### config.mk
export PLATFORM = asap7
export DESIGN_NAME = scan_packet_driver_flat
export DESIGN_NICKNAME = d
export VERILOG_FILES = /design/src/rtl/scan_packet_driver_if.sv /design/src/rtl/scan_packet_driver.sv /design/src/flat_wrapper.sv
export SDC_FILE = /design/constraint.sdc
export NUM_CORES = 1
export LEC_CHECK = 0
export BUFFER_PORTS_ARGS = -buffer_cell BUFx3_ASAP7_75t_R
export CORE_MARGIN = 3
export CORE_UTILIZATION = 57
export CORNER = TC
export CTS_BUF_LIST = BUFx4_ASAP7_75t_R
export CTS_CLUSTER_SIZE = 10
export DETAILED_ROUTE_END_ITERATION = 8
export GPL_TIMING_DRIVEN = 1
export PLACE_DENSITY = 0.88
export RECOVER_POWER = 25
export SYNTH_ARGS = -nofsm -noshare
export SYNTH_HDL_FRONTEND = slang
export SYNTH_SLANG_ARGS = --single-unit
### constraint.sdc
# times in ps, capacitances in fF
create_clock -name clk -period 540 [get_ports clk]
set_input_delay 27 -clock clk [delete_from_list [all_inputs] [get_ports clk]]
set_output_delay 27 -clock clk [all_outputs]
set_load 3 [all_outputs]
### src/rtl/scan_packet_driver_if.sv
// Chip-side scan bus between the packet driver (master) and the scan chain (slave).
interface scan_packet_driver_if;
    logic scan_clk;
    logic scan_en;
    logic scan_out;
    logic sram_load;
    logic scan_in;

    modport master (
        output scan_clk, scan_en, scan_out, sram_load,
        input  scan_in
    );

    modport slave (
        input  scan_clk, scan_en, scan_out, sram_load,
        output scan_in
    );
endinterface

### src/rtl/scan_packet_driver.sv
// Shifts one packet into a chip scan chain, pulses an SRAM load, shifts the chain back out.
// Define SCAN_CHECK_EN to compare the readback against exp under exp_mask.
module scan_packet_driver #(
    parameter int SCAN_W  = 112,
    parameter int CLK_DIV = 4
) (
    input  logic                 clk,
    input  logic                 resetn,
    input  logic                 start,
    input  logic [SCAN_W-1:0]    pkt,
    input  logic [SCAN_W-1:0]    exp,
    input  logic [SCAN_W-1:0]    exp_mask,
    scan_packet_driver_if.master scan,
    output logic                 busy,
    output logic                 done,
    output logic                 mismatch,
    output logic [SCAN_W-1:0]    rdata
);
    localparam int CNT_W = $clog2(SCAN_W + 1);

    typedef enum logic [2:0] {IDLE, SHIFT_IN, LOAD, SHIFT_OUT, CHECK} state_t;

    state_t            state_q, state_d;
    logic [7:0]        div_q, div_d;
    logic [CNT_W-1:0]  bit_q, bit_d;
    logic              sclk_q, sclk_d;
    logic              sen_q, sen_d;
    logic              sout_q, sout_d;
    logic              sload_q, sload_d;
    logic              busy_q, busy_d;
    logic              done_q, done_d;
    logic [SCAN_W-1:0] rdata_q, rdata_d;
    logic [SCAN_W-1:0] shreg_q, shreg_d;
    logic [SCAN_W-1:0] shl;
    logic              tick, rise, fall, last;

`ifdef SCAN_CHECK_EN
    logic [SCAN_W-1:0] exp_q, exp_d;
    logic [SCAN_W-1:0] mask_q, mask_d;
    logic              mism_q, mism_d;
`else
    logic              unused_ops;
    assign unused_ops = ^{exp, exp_mask};
`endif

    // tick marks the last clk of a scan_clk half-period; rise/fall name the edge it produces
    assign tick = (div_q == 8'(CLK_DIV - 1));
    assign rise = tick && !sclk_q;
    assign fall = tick && sclk_q;
    assign last = (bit_q == CNT_W'(SCAN_W - 1));
    assign shl  = shreg_q << 1;

    always_comb begin
        state_d = state_q;
        div_d   = div_q;
        bit_d   = bit_q;
        sclk_d  = sclk_q;
        sen_d   = sen_q;
        sout_d  = sout_q;
        sload_d = sload_q;
        busy_d  = busy_q;
        done_d  = 1'b0;
        rdata_d = rdata_q;
        shreg_d = shreg_q;
`ifdef SCAN_CHECK_EN
        exp_d   = exp_q;
        mask_d  = mask_q;
        mism_d  = mism_q;
`endif
        if (state_q inside {SHIFT_IN, LOAD, SHIFT_OUT}) begin
            div_d = tick ? 8'd0 : div_q + 8'd1;
            if (tick) sclk_d = !sclk_q;
        end

        case (state_q)
            IDLE: begin
                if (start) begin
                    state_d = SHIFT_IN;
                    busy_d  = 1'b1;
                    sen_d   = 1'b1;
                    sout_d  = pkt[SCAN_W-1];
                    shreg_d = pkt;
                    div_d   = 8'd0;
                    bit_d   = '0;
`ifdef SCAN_CHECK_EN
                    exp_d   = exp;
                    mask_d  = exp_mask;
`endif
                end
            end
            SHIFT_IN: begin
                // the chip samples on the rising edge, so data moves on the falling edge
                if (fall) begin
                    if (last) begin
                        state_d = LOAD;
                        sen_d   = 1'b0;
                        sload_d = 1'b1;
                        sout_d  = 1'b0;
                        bit_d   = '0;
                    end else begin
                        bit_d   = bit_q + CNT_W'(1);
                        shreg_d = shl;
                        sout_d  = shl[SCAN_W-1];
                    end
                end
            end
            LOAD: begin
                if (fall) begin
                    state_d = SHIFT_OUT;
                    sload_d = 1'b0;
                    sen_d   = 1'b1;
                    sout_d  = 1'b0;
                end
            end
            SHIFT_OUT: begin
                if (rise) rdata_d = (rdata_q << 1) | SCAN_W'(scan.scan_in);
                if (fall) begin
                    if (last) begin
                        state_d = CHECK;
                        sen_d   = 1'b0;
                        bit_d   = '0;
                    end else begin
                        bit_d   = bit_q + CNT_W'(1);
                    end
                end
            end
            CHECK: begin
                state_d = IDLE;
                busy_d  = 1'b0;
                done_d  = 1'b1;
`ifdef SCAN_CHECK_EN
                mism_d  = |((rdata_q ^ exp_q) & mask_q);
`endif
            end
            default: state_d = IDLE;
        endcase
    end

    always_ff @(posedge clk or negedge resetn) begin
        if (!resetn) begin
            state_q <= IDLE;
            div_q   <= '0;
            bit_q   <= '0;
            sclk_q  <= 1'b0;
            sen_q   <= 1'b0;
            sout_q  <= 1'b0;
            sload_q <= 1'b0;
            busy_q  <= 1'b0;
            done_q  <= 1'b0;
            rdata_q <= '0;
`ifdef SCAN_CHECK_EN
            mism_q  <= 1'b0;
`endif
        end else begin
            state_q <= state_d;
            div_q   <= div_d;
            bit_q   <= bit_d;
            sclk_q  <= sclk_d;
            sen_q   <= sen_d;
            sout_q  <= sout_d;
            sload_q <= sload_d;
            busy_q  <= busy_d;
            done_q  <= done_d;
            rdata_q <= rdata_d;
`ifdef SCAN_CHECK_EN
            mism_q  <= mism_d;
`endif
        end
    end

    // operand registers are only meaningful after a start, so they carry no reset
    always_ff @(posedge clk) begin
        shreg_q <= shreg_d;
`ifdef SCAN_CHECK_EN
        exp_q   <= exp_d;
        mask_q  <= mask_d;
`endif
    end

    assign scan.scan_clk  = sclk_q;
    assign scan.scan_en   = sen_q;
    assign scan.scan_out  = sout_q;
    assign scan.sram_load = sload_q;
    assign busy           = busy_q;
    assign done           = done_q;
    assign rdata          = rdata_q;
`ifdef SCAN_CHECK_EN
    assign mismatch       = mism_q;
`else
    assign mismatch       = 1'b0;
`endif
endmodule

### src/flat_wrapper.sv
// flat-port wrapper written by rule: the top's interface ports become plain ports
module scan_packet_driver_flat 
#(
    parameter int SCAN_W  = 112,
    parameter int CLK_DIV = 4
)
  (clk, resetn, start, pkt, exp, exp_mask, busy, done, mismatch, rdata, scan_scan_clk, scan_scan_en, scan_scan_out, scan_sram_load, scan_scan_in);
  scan_packet_driver_if scan_i ();
  input  logic clk;
  input  logic resetn;
  input  logic start;
  input  logic [SCAN_W-1:0] pkt;
  input  logic [SCAN_W-1:0] exp;
  input  logic [SCAN_W-1:0] exp_mask;
  output logic busy;
  output logic done;
  output logic mismatch;
  output logic [SCAN_W-1:0] rdata;
  output wire logic [$bits(scan_i.scan_clk)-1:0] scan_scan_clk;
  output wire logic [$bits(scan_i.scan_en)-1:0] scan_scan_en;
  output wire logic [$bits(scan_i.scan_out)-1:0] scan_scan_out;
  output wire logic [$bits(scan_i.sram_load)-1:0] scan_sram_load;
  input wire logic [$bits(scan_i.scan_in)-1:0] scan_scan_in;
  assign scan_scan_clk = scan_i.scan_clk;
  assign scan_scan_en = scan_i.scan_en;
  assign scan_scan_out = scan_i.scan_out;
  assign scan_sram_load = scan_i.sram_load;
  assign scan_i.scan_in = scan_scan_in;
  scan_packet_driver #(.SCAN_W(SCAN_W), .CLK_DIV(CLK_DIV)) u_core (.clk(clk), .resetn(resetn), .start(start), .pkt(pkt), .exp(exp), .exp_mask(exp_mask), .scan(scan_i), .busy(busy), .done(done), .mismatch(mismatch), .rdata(rdata));
endmodule
==> reports/summary.txt, run 1 <==
Unrepaired setup endpoints after global routing: no
Clock root buffer: BUFx4
Clock buffer count from CTS: 42
Largest net degree at the start of global routing: 135
Top post-synthesis cells by area: DFFASRHQNx1 31%, DFFHQNx1 20%, AOI21x1 8.0%
Syn Inst Count: 1127
Worst r2r path cells: 6
Count leader, synth: DFFASRHQNx1
I/O pin count: 459
Top_reg_cell synth: DFFASRHQNx1
Slew headroom: -15.7%
Grt ovf: 0
Synth area leader: DFFASRHQNx1
XOR/XNOR Fraction of Synth Area: 0.976%
Crit path time final: 477 ps
Area Overhead vs Synth: 29.4%
Share of layout cells above drive strength 1: 46.7%
Highest clock rate: 2.09 GHz
Largest fanout on the critical path: 64
Initial DRT Pass Iterations: 4
Critical path capture point type: flip-flop
Fin. Hold Viols: 0
Fin util: 74.9%
CTS Buffer Depth: 3
# rows: 62
Max cap viols: 0
Power density cells: 4190 mW/mm²
Simple-gate area share of the yosys netlist: 10.1%
Crit path capture: u_core.shreg_q[47]$_DFFE_PP_
HPWL after DPL: 2.62 mm
DIE HEIGHT: 23.0 µm
Sum Neg Setup Slack: 0 ps
Remaining antenna violation count: 0
Adder-cell share of the synthesized area: 0%
Leak Pwr: 0.206 µW
Crit Reg-Reg Endpoint: u_core.shreg_q[47]$_DFFE_PP_
GRT Total Usage: 9.70%
Wire length on M4: 895 µm
Total Power: 890 µW
First-pass GRT wire length: 6.71 mm
Commonest cells post-synth: 136 x DFFASRHQNx1, 129 x INVx1, 126 x NAND2x1
Clk Latency, worst-skew pair: 94 ps
Area of the core: 284 µm²
Vias in the first global route: 12100
Setup violations, final: 0
Clock sink total: 247
Final Max Tran Viols: 82
DRC Markers: 0
VDD IR max: 2.42 mV
Flop-to-flop setup slack: 63 ps
Outcome: complete, but fails checks
Starting Density: 57.9%
Fill count: 1099
Compound-Gate Fraction of Synth Area: 29.9%
Placed Cells: 1538
Worst Skew: 6.66 ps
Worst EP required: 614 ps
Post-synthesis sequential area ratio: 51.1%
Warnings from Yosys: 1
DIE WIDTH: 23.0 µm
Mapped cell area: 164 µm²
Finished Layout Cells: 1851
Drt total wl: 4.36 mm
Final Cycle Share: 88.4%
Setup crit start kind: flip-flop
Final nets: 2034
CP Class: reg2reg
Number of buffers inserted by port buffering: 233
#FFs+latches synth: 247
WL M2: 1.34 mm
Initial detailed-routing violation count: 499
Worst path arrival time: 552 ps
Via count: 13300
Mapped Avg Cell Area: 0.146 µm²
Failing checks: max-slew violations
ANT cells: 0
Die area: 528 µm²
Routed wl M3: 1.99 mm
Multi-input gate area: 67.3 µm²
Largest family of logic cells by synthesized area: compound AO/OA/AOI/OAI gates
CTS H-tree depth: 2
Top-area cell type share of the netlist area: 31.4%
Asr flop ratio synth: 55.1%
Launch point of the worst path: u_core.bit_q[0]$_DFFE_PN0P_
Clock transition at path regs: 20 ps
Least-Margin Pin Slew: 370 ps
Reg area: 83.9 µm²
HP Class: in2reg
Vias per cell: 7.16
FF-to-FF Start: u_core.bit_q[0]$_DFFE_PN0P_
GPL Wtd Cong: 0.538
CTS tree: built
Wire per inst: 2.36 µm
Distinct cells, synth: 30
-- stage by stage --
step                      setup slack, ps  cell area, µm²  hold slack, ps
after global placement                101             188            51.5
after global routing                 67.3             213            1.30
final                                62.6             213            6.37
after CTS                            97.5             213            1.78
after floorplan                       192             170            5.84
after detailed placement              102             188            52.1
-- layout by cell type, fill, tap and decap left out, drive strengths merged --
master / n
BUF: 542
INV: 142
DFFASRHQN: 136
TIEHI: 136
NAND2: 126
AO21: 118
OA21: 114
AOI21: 113
DFFHQN: 111
OA211: 110
AND3: 14
AND2: 13
OR3: 10
XNOR2: 6
NOR2: 5
AND4: 4
XOR2: 4
OAI21: 4
OR4: 4
OR2: 3
AO32: 3
OR5: 2
AND5: 2
AOI22: 1
OA22: 1
NAND3: 1
NOR3: 1
TIELO: 1
-- worst min-delay path by stage --
stage | end | slack, ps | from | cells past startpoint
floorplan | u_core.bit_q[0]$_DFFE_PN0P_ | 6 | resetn | 0
global placement | u_core.shreg_q[25]$_DFFE_PP_ | 51 | u_core.shreg_q[25]$_DFFE_PP_ | 1
detailed placement | u_core.shreg_q[97]$_DFFE_PP_ | 52 | u_core.shreg_q[97]$_DFFE_PP_ | 1
CTS | u_core.shreg_q[80]$_DFFE_PP_ | 2 | pkt[80] | 6
global route | u_core.rdata[0]$_DFFE_PN0P_ | 1 | scan_scan_in | 5
finish | u_core.shreg_q[64]$_DFFE_PP_ | 6 | pkt[64] | 6
-- report_power, final --
part           internal [µW]  switching (µW)  total [µW]
clock                    215             201         416
sequential               408               0         408
combinational           37.3            28.7        66.2
-- cell families after synthesis --
| group | Yosys count |
|---|---|
| flops | 247 |
| xor+xnor | 10 |
| simple gates | 185 |
| buf+inv | 219 |
| other cells | 2 |
| compound gates | 464 |
-- flip-flops by register name, indices dropped and copies added (netlist names) --
signal and count:
u_core.bit_q 7, u_core.busy 1, u_core.div_q 8, u_core.done 1, u_core.rdata 112, u_core.scan.scan_clk 1
u_core.scan.scan_en 1, u_core.scan.scan_out 1, u_core.scan.sram_load 1, u_core.shreg_q 111, u_core.state_q 3
-- layout make-up --
cell class / instances / area share [%]
repair buffers: 478 / 18.3
flip-flops and latches: 247 / 39.5
well taps: 124 / 1.70
clock buffers: 64 / 3.07
inverters: 129 / 2.65
multi-input cells: 659 / 31.6
tie cells: 137 / 2.82
clock inverters: 13 / 0.357
-- repair_timing --
| item | CTS | global route |
|---|---|---|
| hold buffers | 236 | 0 |
| setup buffers | 0 | 0 |
| hold endpoints to repair | 205 | 0 |
-- routing by layer --
metal  track usage, %  vias to the layer above  share of wire [%]
M4               6.52                      134                 21
M7                  0                        -                  0
M1                  -                     4824                  -
M2               20.7                     7113                 31
M6                  0                        0                  0
M3               18.4                     1185                 46
M5               2.08                        0                3.2
-- worst max-delay path, stage by stage, from the launching register on --
cell and delay [ps]:
DFFASRHQNx1 80, OR4x2 63, OR4x1 65, AO32x2 93
BUFx6f 49, OA211x2 64, AOI21x1 15
(Power assumes the default switching activity.)
==> inputs of run 2 (changes only) <==
--- a/config.mk
+++ b/config.mk
@@ -13,8 +13,9 @@
 export CTS_CLUSTER_SIZE = 10
 export DETAILED_ROUTE_END_ITERATION = 8
 export GPL_TIMING_DRIVEN = 1
-export PLACE_DENSITY = 0.88
+export PLACE_DENSITY = 0.95
 export RECOVER_POWER = 25
+export SKIP_LAST_GASP = 1
 export SYNTH_ARGS = -nofsm -noshare
 export SYNTH_HDL_FRONTEND = slang
 export SYNTH_SLANG_ARGS = --single-unit
==> reports/summary.txt, run 2 (synthesized netlist as in run 1, its figures left out) <==
Outcome: complete, but fails checks
Failing checks: max-slew violations
Largest stage delay, worst path: 81 ps
VDD IR max: 2.19 mV
Fill count: 1061
Max cap viols: 0
GRT Total Usage: 10.2%
WP buf/inv: 1
Drt total wl: 4.64 mm
Power density cells: 4130 mW/mm²
HP Class: in2reg
WP depth: 6
Pre-CTS WS: 108 ps
Worst path slowest cell: DFFASRHQNx1
Area of the core: 284 µm²
Cts hold-fix bufs: 235
CTS H-tree depth: 2
Most frequent cells in the layout: 236 x BUFx2, 235 x BUFx3, 136 x DFFASRHQNx1, 136 x TIEHIx1, 129 x INVx1
Final Max Tran Viols: 40
DP Area: 188 µm²
Least-Margin Pin Slew: 332 ps
Largest net degree at the start of global routing: 113
Starting Density: 57.9%
Hold path depth: 5
Commonest non-fill, non-tap cell in the layout: BUFx2
DRC Markers: 0
ANT cells: 0
Worst path arrival time: 561 ps
DIE HEIGHT: 23.0 µm
Worst Skew: 8.91 ps
Die area: 528 µm²
CTS tree: built
# rows: 62
Critical path capture point type: flip-flop
Clock sink total: 247
I/O pin count: 459
Final instance area: 212 µm²
Clock root buffer: BUFx4
Crit path max-delay family: compound AO/OA/AOI/OAI gates
Slew headroom: -3.71%
Unrepaired setup endpoints after global routing: no
Share of layout cells above drive strength 1: 46.6%
Final nets: 2034
Setup crit start kind: flip-flop
Initial detailed-routing violation count: 479
Via count: 13600
CP Class: reg2reg
Post-CTS Setup Bufs: 0
First-pass GRT wire length: 7.05 mm
Final Cycle Share: 90.0%
Grt ovf: 0
Highest clock rate: 2.06 GHz
HPWL after DPL: 2.70 mm
Crit path time final: 486 ps
Worst hold slack: 6.82 ps
Initial DRT Pass Iterations: 4
Clk Latency, worst-skew pair: 96 ps
Fin. Hold Viols: 0
Remaining antenna violation count: 0
Sum Neg Setup Slack: 0 ps
GPL Wtd Cong: 0.545
Worst r2r path cells: 6
DIE WIDTH: 23.0 µm
Final WS setup: 54.2 ps
Vias in the first global route: 12400
Setup violations, final: 0
Number of buffers inserted by port buffering: 233
Leak Pwr: 0.205 µW
Worst EP required: 615 ps
Area Overhead vs Synth: 29.0%
Clock buffer count from CTS: 42
CTS Buffer Depth: 3
Largest fanout on the critical path: 81
Vias per cell: 7.35
Worst-path cell chain: OR4x2 -> OR4x1 -> AO32x2 -> BUFx6f -> OA211x2 -> AOI21x1
Clock transition at path regs: 19 ps
Number of flip-flops in the largest register: 112
Wire per inst: 2.51 µm
## run 2: cell count changes in the layout (fill, tap and decap cells not counted)
cell,change
INVx1,-1
BUFx10,-1
BUFx3,+2
BUFx4,-4
BUFx2,-1
INVx3,-1
## run 2: path summary, 6_finish.rpt
path,startpoint,end,slack [ps]
max in group asynchronous,resetn,u_core.rdata[104]$_DFFE_PN0P_,393
hold reg to reg,u_core.shreg_q[59]$_DFFE_PP_,u_core.shreg_q[59]$_DFFE_PP_,52
hold / removal,start,u_core.scan.scan_en$_DFFE_PN0P_,7
min in group asynchronous,resetn,u_core.rdata[47]$_DFFE_PN0P_,62
setup reg to reg,u_core.bit_q[0]$_DFFE_PN0P_,u_core.shreg_q[80]$_DFFE_PP_,54
setup / recovery,u_core.bit_q[0]$_DFFE_PN0P_,u_core.shreg_q[80]$_DFFE_PP_,54
## run 2: cell type report
type	count	area [µm²]	share of cell area [%]
Inverter	129	5.64	2.66
Tap cell	124	3.62	1.71
Clock buffer	60	6.12	2.89
Multi-Input combinational cell	659	67.3	31.7
Clock inverter	11	0.642	0.303
Sequential cell	247	83.9	39.6
Tie cell	137	5.99	2.83
Timing Repair Buffer	478	38.8	18.3
## run 2: stage by stage
stage	utilization [%]	total power, µW	std cells
final	74.7	876	1845
after CTS	74.8	869	1845
after floorplan	-	429	1262
after detailed placement	66.3	456	1539
after global placement	66.3	456	1539
after global routing	74.7	897	1845
## run 2: metal layers
metal	up-vias	GRT usage, %	routed length, µm
M1	4818	-	-
M2	7289	22.2	1440
M3	1306	19.5	2140
M4	143	6.23	902
M5	2	2.23	154
M6	0	0	0
M7	-	0	0
## run 2: where the power goes
part	internal (µW)	switching (µW)	leakage, µW
clock	201	201	0.00773
sequential	407	0	0.0432
combinational	37.2	29.1	0.154
## run 2: worst reg2reg max path, delay by kind of cell, from the launching register on
kind                   cells  stage delay, ps
AO/OA/AOI/OAI              3             210
AND/OR/NAND/NOR            2             131
buffers and inverters      1              46
flip-flops                 1              81
==> inputs of run 3 (changes only) <==
--- a/config.mk
+++ b/config.mk
@@ -6,6 +6,7 @@
 export NUM_CORES = 1
 export LEC_CHECK = 0
 export BUFFER_PORTS_ARGS = -buffer_cell BUFx3_ASAP7_75t_R
+export CORE_ASPECT_RATIO = 0.9
 export CORE_MARGIN = 3
 export CORE_UTILIZATION = 57
 export CORNER = TC
==> reports/summary.txt, run 3 (synthesized netlist as in run 1, its figures left out) <==
Most frequent cells in the layout: 237 x BUFx2, 235 x BUFx3, 136 x DFFASRHQNx1, 136 x TIEHIx1, 129 x INVx1
Remaining antenna violation count: 0
Area of the core: 280 µm²
Worst hold slack: 5.20 ps
HPWL after DPL: 2.75 mm
ANT cells: 0
Grt ovf: 0
Worst r2r path cells: 6
CTS tree: built
Worst path arrival time: 561 ps
Fill count: 1055
Share of layout cells above drive strength 1: 46.8%
Largest stage delay, worst path: 104 ps
GPL Wtd Cong: 0.575
Drt total wl: 4.78 mm
Initial detailed-routing violation count: 533
Clock buffer count from CTS: 43
Via count: 13600
DRC Markers: 0
Finished Layout Cells: 1844
Clock sink total: 247
Final nets: 2035
Area Overhead vs Synth: 29.2%
Worst path slowest cell: AO32x2
Clock transition at path regs: 20 ps
Flop-to-flop setup slack: 53 ps
GRT Total Usage: 10.4%
Fin. Hold Viols: 0
# rows: 58
Worst EP required: 613 ps
Wire length on M4: 952 µm
Unrepaired setup endpoints after global routing: no
Final Cycle Share: 90.3%
Commonest non-fill, non-tap cell in the layout: BUFx2
Slew headroom: -4.91%
Critical path capture point type: flip-flop
Final Max Tran Viols: 55
Sum Neg Setup Slack: 0 ps
Wire per inst: 2.59 µm
Crit path time final: 487 ps
Starting Density: 58.7%
Largest net degree at the start of global routing: 162
Worst Skew: 8.98 ps
Leak Pwr: 0.205 µW
First-pass GRT wire length: 6.97 mm
Setup violations, final: 0
Launch point of the worst path: u_core.bit_q[0]$_DFFE_PN0P_
Setup crit start kind: flip-flop
Least-Margin Pin Slew: 336 ps
Largest fanout on the critical path: 71
Vias per cell: 7.39
Fin util: 75.9%
Crit Reg-Reg Endpoint: u_core.shreg_q[58]$_DFFE_PP_
Number of flip-flops in the largest register: 112
Placed Cells: 1530
Pre-CTS WS: 81.9 ps
DIE WIDTH: 23.9 µm
Clock root buffer: BUFx4
Failing checks: max-slew violations
VDD IR max: 1.79 mV
CTS Buffer Depth: 3
Number of buffers inserted by port buffering: 233
Crit path capture: u_core.shreg_q[58]$_DFFE_PP_
Highest clock rate: 2.05 GHz
Clk Latency, worst-skew pair: 97 ps
HP Class: in2reg
WL M2: 1.35 mm
Outcome: complete, but fails checks
FF-to-FF Start: u_core.bit_q[0]$_DFFE_PN0P_
Routed wl M3: 2.19 mm
Power density cells: 4220 mW/mm²
Initial DRT Pass Iterations: 4
CP Class: reg2reg
DIE HEIGHT: 22.1 µm
CTS H-tree depth: 2
Die area: 528 µm²
Max cap viols: 0
Final WS setup: 52.5 ps
I/O pin count: 459
Vias in the first global route: 12500
Worst-path cell chain: OR4x2 -> OR4x1 -> AO32x2 -> BUFx3 -> OA211x2 -> AOI21x1
==> run 3: cell types whose count changed in the layout (fill, tap and decap cells not counted) <==
cell / before / now
BUFx4: 61 / 63
BUFx10: 1 / 2
BUFx6f: 5 / 3
INVx4: 0 / 2
BUFx2: 236 / 237
INVx2: 11 / 14
==> run 3: worst min-delay path by stage <==
stage | slack [ps] | depth (start not counted) | endpoint | startpoint
after floorplan | 6 | 0 | u_core.bit_q[0]$_DFFE_PN0P_ | resetn
after global placement | 51 | 1 | u_core.shreg_q[81]$_DFFE_PP_ | u_core.shreg_q[81]$_DFFE_PP_
after detailed placement | 52 | 1 | u_core.shreg_q[52]$_DFFE_PP_ | u_core.shreg_q[52]$_DFFE_PP_
after CTS | 0.9 | 6 | u_core.shreg_q[74]$_DFFE_PP_ | pkt[74]
after global routing | 1 | 6 | u_core.shreg_q[81]$_DFFE_PP_ | pkt[81]
final | 5 | 6 | u_core.shreg_q[52]$_DFFE_PP_ | pkt[52]
==> run 3: routing by layer <==
layer	up-vias	share of wire, %	track usage, %
M1	4826	-	-
M2	7264	28	20.4
M3	1293	46	20.0
M4	236	20	6.75
M5	10	5.8	3.79
M6	0	0.021	0
M7	-	0	0
==> run 3: where the power goes <==
group / internal (µW) / switching (µW) / total, µW
combinational: 37.3 / 29.8 / 67.3
clock: 211 / 211 / 422
sequential: 407 / 0 / 407
total: 656 / 241 / 897
==> run 3: final cells by class <==
type                    count  area (µm²)  area share (%)
clock inverters            16       0.991           0.467
well taps                 116        3.38            1.59
tie cells                 137        5.99            2.82
clock buffers              62        6.33            2.98
repair buffers            478        38.8            18.3
flip-flops and latches    247        83.9            39.5
multi-input cells         659        67.3            31.7
inverters                 129        5.64            2.66
==> run 3: stage by stage <==
stage	instance area (µm²)	power, µW
6_report	212	897
3_3_place_gp	188	456
5_1_grt	212	918
3_5_place_dp	188	456
2_1_floorplan	170	429
4_1_cts	212	887
==> run 3: worst max-delay path: cells and delay by family (launching register included) <==
kind                   cells  cell delay (ps)
DFF                        1               80
AOI/OAI and AO/OA          3              168
and+or+nand+nor            2              128
buffers and inverters      1               65
==> run 3: what timing repair did <==
action / CTS / global route
setup buffers: 0 / 0
hold buffers: 235 / 1
endpoints found under the hold margin: 189 / 1
